### config.mk
export PLATFORM = ihp-sg13g2
export DESIGN_NAME = seq_alu
export DESIGN_NICKNAME = d
export VERILOG_FILES = /design/src/rtl/seq_alu.sv
export SDC_FILE = /design/constraint.sdc
export NUM_CORES = 1
export LEC_CHECK = 0
export ABC_AREA = 1
export BUFFER_PORTS_ARGS = -buffer_cell sg13g2_buf_2
export CAP_MARGIN = 20
export CORE_MARGIN = 22
export CORE_UTILIZATION = 50
export CTS_BUF_LIST = sg13g2_buf_16
export DETAILED_ROUTE_END_ITERATION = 10
export GPL_TIMING_DRIVEN = 0
export PLACE_DENSITY = 0.77
export SLEW_MARGIN = 15
export SYNTH_ARGS = -nofsm -noshare
export SYNTH_HDL_FRONTEND = slang
export SYNTH_SLANG_ARGS = --single-unit
export TNS_END_PERCENT = 50
### constraint.sdc
create_clock -name clk -period 4.4 [get_ports clk]
set_input_delay 0.88 -clock clk [delete_from_list [all_inputs] [get_ports clk]]
set_output_delay 0.88 -clock clk [all_outputs]
set_load 0.01 [all_outputs]
### src/rtl/seq_alu.sv
// Registered valid/ready ALU: ADD/SUB/AND/XOR/SLL/SRL/SRA with carry, sign, overflow and zero flags.
// Define SEQ_ALU_MUL_EN to enable the iterative unsigned shift-add MUL on opcode 111.
module seq_alu #(
  parameter int WIDTH = 32,
  parameter int SHW   = $clog2(WIDTH)
) (
  input  logic             clk,
  input  logic             rst,
  input  logic             in_valid,
  output logic             in_ready,
  input  logic [2:0]       alu_control,
  input  logic [WIDTH-1:0] operand0,
  input  logic [WIDTH-1:0] operand1,
  output logic             out_valid,
  input  logic             out_ready,
  output logic [WIDTH-1:0] ALUResult,
  output logic [WIDTH-1:0] result_hi,
  output logic             carryflag,
  output logic             signflag,
  output logic             overflowflag,
  output logic             zflag,
  output logic             illegal
);

  localparam int M = WIDTH - 1;
  localparam logic [1:0] S_IDLE = 2'd0;
  localparam logic [1:0] S_DONE = 2'd2;

  logic [1:0]       state_q, state_d;
  logic [WIDTH-1:0] res_q, res_d, hi_q, hi_d;
  logic             c_q, c_d, s_q, s_d, v_q, v_d, z_q, z_d, ill_q, ill_d;

  logic [WIDTH:0]   add_w, sub_w;
  logic [SHW-1:0]   shamt;
  logic [WIDTH-1:0] alu_res;
  logic             alu_c, alu_v, alu_ill;

  assign add_w = {1'b0, operand0} + {1'b0, operand1};
  assign sub_w = {1'b0, operand0} - {1'b0, operand1};
  assign shamt = operand1[SHW-1:0];

`ifdef SEQ_ALU_MUL_EN
  localparam logic [1:0] S_BUSY = 2'd1;
  logic [WIDTH-1:0] mcand_q, mcand_d, acc_hi_q, acc_hi_d, acc_lo_q, acc_lo_d, cnt_q, cnt_d;
  logic [WIDTH:0]   psum;
  logic [WIDTH-1:0] step_hi, step_lo;

  // Multiplier sits in the low half of the accumulator and is consumed LSB-first.
  assign psum    = {1'b0, acc_hi_q} + (acc_lo_q[0] ? {1'b0, mcand_q} : '0);
  assign step_hi = psum[WIDTH:1];
  assign step_lo = {psum[0], acc_lo_q[WIDTH-1:1]};
`endif

  always_comb begin
    alu_res = '0;
    alu_c   = 1'b0;
    alu_v   = 1'b0;
    alu_ill = 1'b0;
    case (alu_control)
      3'b000: begin
        alu_res = add_w[WIDTH-1:0];
        alu_c   = add_w[WIDTH];
        alu_v   = (operand0[M] == operand1[M]) && (add_w[M] != operand0[M]);
      end
      3'b001: begin
        alu_res = sub_w[WIDTH-1:0];
        alu_c   = ~sub_w[WIDTH];
        alu_v   = (operand0[M] != operand1[M]) && (sub_w[M] != operand0[M]);
      end
      3'b010: alu_res = operand0 & operand1;
      3'b011: alu_res = operand0 ^ operand1;
      3'b100: alu_res = operand0 << shamt;
      3'b101: alu_res = operand0 >> shamt;
      3'b110: alu_res = $signed(operand0) >>> shamt;
      default: begin
`ifndef SEQ_ALU_MUL_EN
        alu_ill = 1'b1;
`endif
      end
    endcase
  end

  always_comb begin
    state_d = state_q;
    res_d   = res_q;
    hi_d    = hi_q;
    c_d     = c_q;
    s_d     = s_q;
    v_d     = v_q;
    z_d     = z_q;
    ill_d   = ill_q;
`ifdef SEQ_ALU_MUL_EN
    mcand_d  = mcand_q;
    acc_hi_d = acc_hi_q;
    acc_lo_d = acc_lo_q;
    cnt_d    = cnt_q;
`endif
    case (state_q)
      S_IDLE: begin
        if (in_valid) begin
`ifdef SEQ_ALU_MUL_EN
          if (alu_control == 3'b111) begin
            mcand_d  = operand0;
            acc_hi_d = '0;
            acc_lo_d = operand1;
            cnt_d    = WIDTH'(WIDTH - 1);
            state_d  = S_BUSY;
          end else
`endif
          begin
            res_d   = alu_res;
            hi_d    = '0;
            c_d     = alu_c;
            v_d     = alu_v;
            s_d     = alu_res[M];
            z_d     = (alu_res == '0);
            ill_d   = alu_ill;
            state_d = S_DONE;
          end
        end
      end
`ifdef SEQ_ALU_MUL_EN
      S_BUSY: begin
        acc_hi_d = step_hi;
        acc_lo_d = step_lo;
        cnt_d    = cnt_q - WIDTH'(1);
        // The last step writes straight into the output registers.
        if (cnt_q == '0) begin
          res_d   = step_lo;
          hi_d    = step_hi;
          c_d     = 1'b0;
          v_d     = (step_hi != '0);
          s_d     = step_lo[M];
          z_d     = (step_lo == '0);
          ill_d   = 1'b0;
          state_d = S_DONE;
        end
      end
`endif
      S_DONE: begin
        if (out_ready) state_d = S_IDLE;
      end
      default: state_d = S_IDLE;
    endcase
  end

  always_ff @(posedge clk) begin
    if (!rst) begin
      state_q <= S_IDLE;
      res_q   <= '0;
      hi_q    <= '0;
      c_q     <= 1'b0;
      s_q     <= 1'b0;
      v_q     <= 1'b0;
      z_q     <= 1'b0;
      ill_q   <= 1'b0;
`ifdef SEQ_ALU_MUL_EN
      mcand_q  <= '0;
      acc_hi_q <= '0;
      acc_lo_q <= '0;
      cnt_q    <= '0;
`endif
    end else begin
      state_q <= state_d;
      res_q   <= res_d;
      hi_q    <= hi_d;
      c_q     <= c_d;
      s_q     <= s_d;
      v_q     <= v_d;
      z_q     <= z_d;
      ill_q   <= ill_d;
`ifdef SEQ_ALU_MUL_EN
      mcand_q  <= mcand_d;
      acc_hi_q <= acc_hi_d;
      acc_lo_q <= acc_lo_d;
      cnt_q    <= cnt_d;
`endif
    end
  end

  assign in_ready     = (state_q == S_IDLE);
  assign out_valid    = (state_q == S_DONE);
  assign ALUResult    = res_q;
  assign result_hi    = hi_q;
  assign carryflag    = c_q;
  assign signflag     = s_q;
  assign overflowflag = v_q;
  assign zflag        = z_q;
  assign illegal      = ill_q;

endmodule

Yosys cells after proc, flatten, opt, wreduce, memory -nomap -nowiden --
Cells that the tools add are included.
Operators by class: $add $sub $neg 2, eq/ne operators 13, shift operators 3, muxes and demuxes 7, bitwise gates (word level) 3, reductions and logical operators 8
Operators with widths (count):
- one-hot mux 32 bit (7 select lines) | 1
- adder 32 x 32 -> 33 bit | 1
- subtractor 32 x 32 -> 33 bit | 1
- bitwise AND 32 bit | 1
- logical NOT 32 bit | 1
- left shift 32 x 5 -> 32 bit | 1
- right shift 32 x 5 -> 32 bit | 1
- >>> shifter 32 x 5 -> 32 bit | 1
- bitwise XOR 32 bit | 1
- equality test 3 bit (second input constant) | 3
- OR reduction 7 bit | 1
- equality test 3 x 2 -> 1 bit (second input constant) | 2
- two-way mux 2 bit | 2
- one-hot mux 1 bit (2 select lines) | 2
- one-hot mux 2 bit (2 select lines) | 1
- AND reduction 2 bit | 2
- equality test 3 x 1 -> 1 bit (second input constant) | 1
- logical NOT 3 bit | 1
- != test 1 bit | 3
- equality test 2 bit (second input constant) | 1
- logical AND 1 bit | 2
- logical NOT 2 bit | 1
- != test 2 x 1 -> 1 bit (second input constant) | 1
- != test 2 bit (second input constant) | 1
- 3 further kinds | 3
Word-level totals: register bits after elaboration 39, bits of input ports 71, output and inout port bits 71, word-level logic and storage cells 43

Longest topological paths before layout --
Gate-level depths: netlist of run 1.
depth in word-level cells 4, gate-level depth with buffers 55

Worst setup path after synthesis of run 1 --
OpenSTA, ideal clock, no wires.
path kind input to register, from input port operand1[3], to register z_q (netlist: zflag), setup time 0.121 ns, data arrival time 3.775 ns, path slack 0.504 ns, stages on the path 54, path buffers 1, path through buf_16 -> nor2_1 -> nor2_1 -> inv_4 -> nand3_1 -> nand2_2 -> nand2_1 -> nand2_1 -> nand2_2 -> nand2_2 -> nand2_1 -> nand2_1 -> nand2_2 -> nand2_2 -> nand2_1 -> nand2_1 -> nand2_2 -> nand2_2 -> [... 18 more ...] -> nand2_1 -> nand2_2 -> nand2_1 -> nand2_1 -> nand2_2 -> nand2_2 -> nand2_1 -> nand2_1 -> nand2_1 -> nand2_1 -> nand2_2 -> nand2_1 -> nand2_1 -> nand3_1 -> nand2_1 -> nor2b_2 -> nand3_1 -> a21oi_2
On the way: longest elaborated chain between the ends 3, elaborated cells between the ends (all ways) 9
RTL lines:
- start, declared | RTL line 13 | input logic [WIDTH-1:0] operand1,
- subtractor 32 x 32 -> 33 bit (tied with other cells) | RTL line 39 | assign sub_w = {1'b0, operand0} - {1'b0, operand1};
- one-hot mux 32 bit (7 select lines) (*) | RTL line 59 | case (alu_control)
- logical NOT 32 bit (*) | RTL line 116 | z_d = (alu_res == '0);
- end signal, assigned | RTL line 170 | z_q <= z_d;
- end, declared | RTL line 31 | logic c_q, c_d, s_q, s_d, v_q, v_d, z_q, z_d, ill_q, ill_d;
Every way passes the cells marked *; elsewhere a longest branch is shown, timed or not. A chain may end at the register's enable or synchronous reset.

Final worst setup path of run 1 --
from input port operand1[0], to register z_q (netlist: zflag)
The elaborated chain is that of the path after synthesis.

==> run_results.csv, run 1 <==
group,metric,value,unit
worst_setup_path,path_common_cell,"nand3_1",
worst_setup_path,criticalPathCategory,"input pin to register",
sta,clock_skew,0.00146,ns
power_and_ir_drop,max-vdd-ir-drop,3.07,mV
cells_and_area,final_core_util,65.1,%
power_and_ir_drop,pwr-share-seq,29.8,%
drt,drc_errors,0,
drt,via_count,12400,
grt,overflow,0,
drt,drt_iter0_drc,1702,
drt,wl_metal4,7870,um
logic_synthesis,synth.distinct_cells,39,
logic_synthesis,syn_inst,1537,
floorplanning,core_area,29600,um^2
worst_setup_path,crit_slowest_cell,"nor3_2",
floorplanning,taps,0,
power_and_ir_drop,switching_share,34.9,%
worst_hold_path,hp-class,"register to register",
worst_setup_path,worst_setup_path_end_kind,"register",
placed_design,dp_hpwl,43500,um
worst_setup_path,crit_arrival,4.39,ns
placed_design,finalWeightedCongestion,0.689,
drt,wl,53600,um
drt,metal3_length,22800,um
floorplanning,die_w,218,um
worst_setup_path,crit_fanout,8,
cells_and_area,drive_above_1_share,16.7,%
clocking,cts-root-buf,"buf_16",
worst_setup_path,cp_slowest_stage_delay,0.15,ns
logic_synthesis,yosysWarningCount,1,
worst_setup_path,startpoint_type,"input pin",
floorplanning,pin_count,142,
sta,fmax,230,MHz
drt,wl_per_cell,28.3,um
grt,first_global_vias,11100,
clocking,cts_hold_buf,0,
logic_synthesis,avgSynthCellArea,9.87,um^2
floorplanning,fp-row-count,45,
drt,first_pass_iters,5,
grt,antenna_found_initial,0,
floorplanning,die-height,218,um
cells_and_area,nNetsFinal,1967,
power_and_ir_drop,comb_power_share,45.8,%
clocking,clock_latency,0.16,ns
clocking,cts.reportedPaths.clkPinSlew,0.02,ns
grt,grt_pass1_wl,76500,um
sta,hold_violations,0,
placed_design,portBuffers,79,
clocking,numCtsBuffers,9,
sta,min_period,4.36,ns
power_and_ir_drop,power_switching,0.586,mW
drt,wirelength_metal2,22400,um
cells_and_area,antenna_cells,0,
logic_synthesis,ys_seq_area_share,12.0,%
sta,drv_fanout,0,
clocking,cts.sinks,37,
floorplanning,start_util,51.3,%
sta,min_period_over_period,99.0,%
grt,grtUsageTotal,14.1,%
cells_and_area,syn_to_final_growth,26.8,%
sta,setup_violations,0,
power_and_ir_drop,p_per_area,87.3,nW/um^2
power_and_ir_drop,p_clk_share,24.3,%
grt,grt_max_degree,9,
sta,slew_viol_final,0,
logic_synthesis,synth_area,15200,um^2
clocking,cts_tree,"done",
sta,fin_tns_setup,0,ns
sta,slew_headroom,85.0,%
logic_synthesis,synth_top_flop_cell,"dfrbpq_1",
logic_synthesis,synth_seq_cells,37,
outcome,status,"completed",
power_and_ir_drop,finalPower,1.68,mW
drt,vias_per_cell,6.54,
run,max-cap-violations,0,
worst_setup_path,worstPathRequired,4.44,ns
power_and_ir_drop,p_int,1.09,mW
floorplanning,dieArea,47600,um^2
power_and_ir_drop,p_leak,762,nW
sta,worstMarginPinSlew,0.376,ns
clocking,cts_buffer_depth,2,
sta,rsz0062_at_grt,"yes",
clocking,htreeDepth,3,
drt,ant_nets,0,
==> critical path, delay by kind of cell <==
| family | cells | cell delay [ns] |
|---|---|---|
| buf+inv | 8 | 0.60 |
| compound gates | 5 | 0.48 |
| simple gates | 27 | 2.39 |
==> flip-flops by register name, indices dropped and copies added, names as in the netlist <==
name	cells
illegal	1
overflowflag	1
ALUResult	32
zflag	1
carryflag	1
state_q	1
==> stage by stage <==
stage	hold slack (ns)	instance area (um^2)	instances	setup WS, ns
floorplan	0.308	15700	1604	0.504
global placement	0.301	16400	1683	-0.199
detailed placement	0.305	16900	1761	-0.675
CTS	0.312	17900	1838	0.00254
global route	0.337	19200	1897	-0.171
finish	0.307	19200	1897	0.0435
==> cells by family after synthesis <==
kind of cell	share of synthesized area [%]
buffers and inverters	17.5
AO/OA/AOI/OAI	27.4
AND/OR/NAND/NOR	38.9
multiplexers	2.42
flip-flops	12.0
other	0.0957
XOR/XNOR	1.72
==> repair_timing <==
item                       CTS  global route
setup buffers               65            65
pin swaps                   10            50
setup endpoints to repair    6            11
resized for setup           27           141
cloned                       0             0
==> routing by layer <==
layer   global-route usage (%)  share of wire (%)
Metal5                       0                1.1
Metal4                    2.17                 15
Metal3                    22.2                 43
Metal2                    33.4                 42
==> path summary, 6_finish.rpt <==
kind	from	endpoint	slack, ns	cells after the start
setup / recovery	operand1[0]	zflag	0.04	40
hold / removal	ALUResult[26]	ALUResult[26]	0.31	2
setup reg to reg	state_q[1]	zflag	0.85	33
hold reg to reg	ALUResult[26]	ALUResult[26]	0.31	2
==> Yosys cell counts, drive strengths merged (8+ instances only) <==
cell	n	area share, %
nand2	290	15
nor2	193	9.5
inv	184	6.8
a21oi	183	11
o21ai	172	10
buf	132	11
nand3	92	5.5
nand2b	47	2.9
dfrbpq	37	12
a22oi	28	2.0
a221oi	26	2.5
nor2b	23	1.4
mux2	20	2.4
nor3	20	1.3
a21o	19	1.6
xnor2	17	1.6
and2	16	0.96
nand4	16	1.1
nor4	8	0.57
==> layout make-up <==
type,instances,area (um^2)
fill,1670,10300
tie,69,501
sequential,37,1810
clock buffer,9,408
buffer,133,1840
clock inverter,3,16.3
multi-input combinational,1181,11000
timing repair buffer,281,2610
inverter,184,1050
==> power by group through the flow <==
stage	logic [mW]	clock network (mW)	registers, mW
3_3_place_gp	0.596	0	0.502
3_5_place_dp	0.624	0	0.503
2_1_floorplan	0.422	0	0.507
5_1_grt	0.825	0.423	0.503
4_1_cts	0.664	0.412	0.501
6_report	0.769	0.408	0.501
==> placed cells by master (no fill, tap or decap), types with 6 or more instances in the layout <==
cell / n
a21o_1: 19
a21oi_1: 161
a21oi_2: 22
a221oi_1: 26
a22oi_1: 28
and2_1: 16
buf_1: 251
buf_16: 21
buf_2: 94
buf_4: 12
buf_8: 44
dfrbpq_1: 37
inv_1: 171
inv_2: 12
mux2_1: 17
nand2_1: 227
nand2_2: 63
nand2b_1: 44
nand3_1: 92
nand3b_1: 6
nand4_1: 16
nor2_1: 167
nor2_2: 26
nor2b_1: 18
nor3_1: 12
nor3_2: 8
nor4_1: 8
o21ai_1: 172
tiehi: 37
tielo: 32
xnor2_1: 17
(Power assumes the default switching activity.)
==> inputs of run 2 (changes only) <==
- BUFFER_PORTS_ARGS: -buffer_cell sg13g2_buf_2 -> -buffer_cell sg13g2_buf_1
- CTS_BUF_LIST: sg13g2_buf_16 -> not set
- REMOVE_ABC_BUFFERS: not set -> 1
==> run 2 against run 1 <==
The run now ends with setup timing unresolved. Register-to-register slack worse by 0.04 ns. Core utilization is 5.0 points lower. Fmax down 4.0%. Sequential power about the same. Critical path depth increased by 5. Critical path type unchanged. Critical endpoint unchanged. Highest routed layer unchanged.
==> run_results.csv, run 2 (synthesis gave the netlist of run 1 again) <==
group,metric,value,unit
outcome,status,"finished with violations",
outcome,violations,"setup timing",
floorplanning,start_util,51.3,%
clocking,cts.reportedPaths.clkPinSlew,0.03,ns
worst_setup_path,criticalPathCategory,"input pin to register",
worst_hold_path,min_from,"ALUResult[26]",
sta,drv_fanout,0,
clocking,clock_latency,0.18,ns
clocking,cts_tree,"done",
drt,wl,50500,um
drt,drt_iter0_drc,1391,
grt,grtUsageTotal,13.1,%
worst_setup_path,cp_slowest_stage_delay,0.16,ns
worst_hold_path,whs_endpoint,"ALUResult[26]",
grt,first_global_vias,10800,
floorplanning,die_w,218,um
sta,worstMarginPinSlew,0.358,ns
worst_setup_path,worstPathRequired,4.45,ns
drt,first_pass_iters,5,
placed_design,portBuffers,109,
sta,min_period,4.54,ns
sta,setup_slack,-0.138,ns
grt,antenna_found_initial,0,
cells_and_area,drive_above_1_share,11.4,%
clocking,cts-root-buf,"buf_8",
power_and_ir_drop,p_per_area,81.7,nW/um^2
cells_and_area,nNetsFinal,1897,
floorplanning,dieArea,47600,um^2
cells_and_area,final_core_util,60.0,%
power_and_ir_drop,p_leak,821,nW
power_and_ir_drop,max-vdd-ir-drop,1.55,mV
floorplanning,core_area,29600,um^2
drt,wl_per_cell,27.6,um
clocking,htreeDepth,3,
worst_setup_path,worst_setup_path_end_kind,"register",
drt,via_count,12200,
power_and_ir_drop,finalPower,1.45,mW
cells_and_area,layout_common_cells,"292 x buf_1, 226 x nand2_1, 172 x o21ai_1, 169 x inv_1, 167 x nor2_1",
cells_and_area,syn_to_final_growth,17.0,%
cells_and_area,antenna_cells,0,
placed_design,dpl_worst_slack,-1.37,ns
sta,fmax,220,MHz
drt,vias_per_cell,6.65,
run,max-cap-violations,0,
worst_hold_path,hp-class,"register to register",
floorplanning,taps,0,
clocking,numCtsBuffers,9,
sta,whs,0.311,ns
placed_design,finalWeightedCongestion,0.637,
floorplanning,pin_count,142,
placed_design,dp_hpwl,39700,um
floorplanning,die-height,218,um
cells_and_area,final_common_cell,"buf_1",
worst_setup_path,r2r_end,"zflag",
worst_setup_path,rr_worst_depth,34,
sta,rsz0062_at_grt,"yes",
floorplanning,fp-row-count,45,
worst_setup_path,path_common_cell,"buf_1",
sta,setup_violations,1,
sta,hold_violations,0,
sta,slew_viol_final,0,
worst_setup_path,reg2reg_from,"state_q[1]",
drt,ant_nets,0,
placed_design,dp_cells,1703,
cells_and_area,largest_register_ffs,32,
clocking,cts_buffer_depth,2,
cells_and_area,final_cells,1827,
clocking,cts.sinks,37,
sta,min_period_over_period,103,%
sta,slew_headroom,85.7,%
worst_setup_path,crit_slowest_cell,"nor3_1",
grt,grt_pass1_wl,72100,um
worst_setup_path,crit_fanout,8,
grt,grt_max_degree,9,
worst_setup_path,crit_arrival,4.59,ns
worst_setup_path,startpoint_type,"input pin",
worst_hold_path,min_path_cells,2,
worst_setup_path,rrSetupSlack,0.81,ns
grt,overflow,0,
drt,drc_errors,0,
sta,clock_skew,0.00290,ns
run 2: cell count changes in the layout (fill, tap and decap cells not counted), sizes merged:
| cell | change |
|---|---|
| dlygate4sd2 | -1 |
| buf | -69 |
run 2: where the power goes:
group	switching (mW)	internal [mW]
Sequential	0.00884	0.490
Clock	0.0987	0.152
Combinational	0.445	0.254
Total	0.553	0.896
run 2: worst max path at each step:
stage                        to         from  slack, ns  cells after the start
after floorplan           zflag  operand1[2]       0.04                     53
after global placement    zflag  operand1[0]      -1.52                     33
after detailed placement  zflag  operand1[0]      -1.37                     43
after CTS                 zflag  operand1[0]      0.001                     43
after global routing      zflag  operand1[1]      -0.30                     45
final                     zflag  operand1[1]      -0.14                     45
run 2: per-stage QoR:
stage / setup TNS [ns] / area [um^2]
floorplan: 0 / 14000
global placement: -16.40 / 14800
detailed placement: -5.18 / 15700
CTS: 0 / 16900
global route: -0.589 / 17700
finish: -0.138 / 17700
run 2: final cells by class:
class | count | area (um^2)
clock buffer | 9 | 212
clock inverter | 3 | 16.3
fill | 1747 | 11800
inverter | 184 | 1070
multi-input combinational | 1181 | 11000
sequential | 37 | 1810
tie | 69 | 501
timing repair buffer | 344 | 3130
run 2: timing repair:
action | CTS | global route
setup endpoints to repair | 9 | 8
pin swaps | 38 | 48
setup buffers | 69 | 58
hold buffers | 0 | 0
resized for setup | 114 | 77
endpoints found under the hold margin | 0 | 0
run 2: layer usage:
metal	track usage, %	vias to the layer above	wire length (um)
Metal1	-	5586	-
Metal2	31.6	5351	21500
Metal3	20.0	1083	20700
Metal4	1.63	133	6920
Metal5	0.539	-	1340
run 2: critical path, delay by kind of cell:
| kind | cells | cell delay (ns) |
|---|---|---|
| AND/OR/NAND/NOR | 14 | 1.15 |
| AO/OA/AOI/OAI | 5 | 0.46 |
| buffers and inverters | 26 | 2.09 |
==> inputs of run 3 (changes only) <==
- CORE_UTILIZATION: 50 -> 59
- PLACE_DENSITY: 0.77 -> 0.88
==> run 3 against run 2 <==
The run still ends with setup timing unresolved. Die area is 12% lower. Hold slack is essentially flat. Register-to-register slack lost 0.15 ns.
==> run_results.csv, run 3 (synthesis gave the netlist of run 1 again) <==
group,metric,value,unit
drt,metal3_length,19400,um
drt,vias_per_cell,7.06,
sta,min_period,4.50,ns
sta,clock_skew,0.00385,ns
placed_design,dpl_worst_slack,-1.12,ns
worst_setup_path,crit_arrival,4.56,ns
sta,rsz0062_at_grt,"yes",
worst_setup_path,cp_slowest_stage_delay,0.25,ns
clocking,clock_latency,0.18,ns
cells_and_area,syn_to_final_growth,15.0,%
cells_and_area,drive_above_1_share,11.0,%
clocking,cts.reportedPaths.clkPinSlew,0.03,ns
power_and_ir_drop,max-vdd-ir-drop,2.93,mV
worst_setup_path,path_buf_inv,36,
grt,antenna_found_initial,0,
floorplanning,core_area,25400,um^2
drt,wirelength_metal2,19900,um
floorplanning,die-height,204,um
grt,grtUsageTotal,14.7,%
floorplanning,fp-row-count,42,
drt,wl_metal4,9750,um
run,max-cap-violations,0,
grt,first_global_vias,10600,
sta,setup_slack,-0.103,ns
floorplanning,taps,0,
worst_setup_path,crit_fanout,6,
sta,slew_viol_final,0,
outcome,violations,"setup timing",
worst_setup_path,cp_top_family,"buffers and inverters",
sta,drv_fanout,0,
clocking,cts_tree,"done",
clocking,numCtsBuffers,9,
clocking,cts.sinks,37,
grt,overflow,0,
placed_design,portBuffers,109,
floorplanning,dieArea,41700,um^2
sta,hold_violations,0,
worst_setup_path,criticalPathCategory,"input pin to register",
placed_design,finalWeightedCongestion,0.685,
cells_and_area,final_common_cell,"buf_1",
sta,min_period_over_period,102,%
drt,wl,50800,um
drt,via_count,12700,
power_and_ir_drop,p_per_area,82.2,nW/um^2
sta,slew_headroom,84.6,%
worst_setup_path,startpoint_type,"input pin",
placed_design,dp_hpwl,39000,um
clocking,htreeDepth,3,
drt,drt_iter0_drc,1856,
floorplanning,pin_count,142,
power_and_ir_drop,finalPower,1.43,mW
worst_setup_path,crit_slowest_cell,"nor2_1",
grt,grt_max_degree,9,
power_and_ir_drop,p_leak,598,nW
floorplanning,start_util,59.8,%
cells_and_area,layout_common_cells,"257 x buf_1, 233 x nand2_1, 172 x o21ai_1, 170 x nor2_1, 169 x a21oi_1",
drt,ant_nets,0,
cells_and_area,nNetsFinal,1871,
worst_setup_path,path_common_cell,"buf_1",
sta,fmax,222,MHz
floorplanning,die_w,204,um
cells_and_area,antenna_cells,0,
drt,first_pass_iters,7,
sta,fin_tns_setup,-0.172,ns
clocking,cts-root-buf,"buf_8",
worst_hold_path,hp-class,"register to register",
sta,worstMarginPinSlew,0.386,ns
drt,wl_per_cell,28.2,um
cells_and_area,largest_register_ffs,32,
worst_setup_path,worstPathRequired,4.45,ns
drt,drc_errors,0,
grt,grt_pass1_wl,71300,um
sta,setup_violations,2,
worst_setup_path,worst_setup_path_end_kind,"register",
clocking,cts_buffer_depth,2,
outcome,status,"finished with violations",
==> run 3: changes by cell type in the layout (fill, tap and decap cells not counted), moves of 3 or more <==
cell / before / now
nand2_1: 226 / 233
nand2_2: 64 / 57
buf_8: 24 / 16
buf_4: 6 / 14
buf_2: 23 / 31
nor2_2: 26 / 23
buf_1: 292 / 257
nor2_1: 167 / 170
a21oi_2: 19 / 14
a21oi_1: 164 / 169
==> run 3: final timing paths <==
| kind | from | cells after the start | slack [ns] | endpoint |
|---|---|---|---|---|
| max | alu_control[1] | 43 | -0.10 | ALUResult[4] |
| min | ALUResult[10] | 2 | 0.31 | ALUResult[10] |
| max reg2reg | state_q[1] | 36 | 0.66 | zflag |
| min reg2reg | ALUResult[10] | 2 | 0.31 | ALUResult[10] |
==> run 3: routing by layer <==
| layer | global-route usage (%) | share of wire (%) | vias up |
|---|---|---|---|
| Metal3 | 21.4 | 38 | 1528 |
| Metal2 | 35.8 | 39 | 5413 |
| Metal4 | 3.18 | 19 | 248 |
| Metal1 | - | - | 5529 |
| Metal5 | 0.409 | 3.6 | - |
==> run 3: layout make-up <==
cell class	instances	area (um^2)
multi-input combinational	1181	10900
tie	69	501
fill	1325	7940
timing repair buffer	318	2920
sequential	37	1810
inverter	184	1070
clock buffer	9	212
clock inverter	3	16.3
==> run 3: report_power, final <==
part	total, mW	internal (mW)	switching [mW]
sequential	0.499	0.490	0.00925
clock	0.248	0.152	0.0961
combinational	0.686	0.242	0.444
total	1.43	0.884	0.549
==> run 3: worst reg2reg max path, delay by kind of cell, from the launching register on <==
kind	cells	stage delay (ns)
buffers and inverters	8	0.90
AND/OR/NAND/NOR	25	2.28
AO/OA/AOI/OAI	3	0.25
flip-flops	1	0.19
==> run 3: through the flow <==
stage / instance area (um^2) / cells / hold slack, ns / utilization, %
CTS: 16400 / 1746 / 0.311 / 64.8
global route: 17400 / 1801 / 0.331 / 68.7
detailed placement: 15700 / 1701 / 0.305 / 61.8
floorplan: 14000 / 1471 / 0.309 / -
global placement: 14800 / 1580 / 0.294 / 58.4
finish: 17400 / 1801 / 0.310 / 68.7
==> run 3: what timing repair did <==
item,4_1_cts,5_1_grt
setup endpoints to repair,6,9
gates resized for setup,74,103
pin swaps,12,40
setup buffers,40,59
hold buffers,0,0
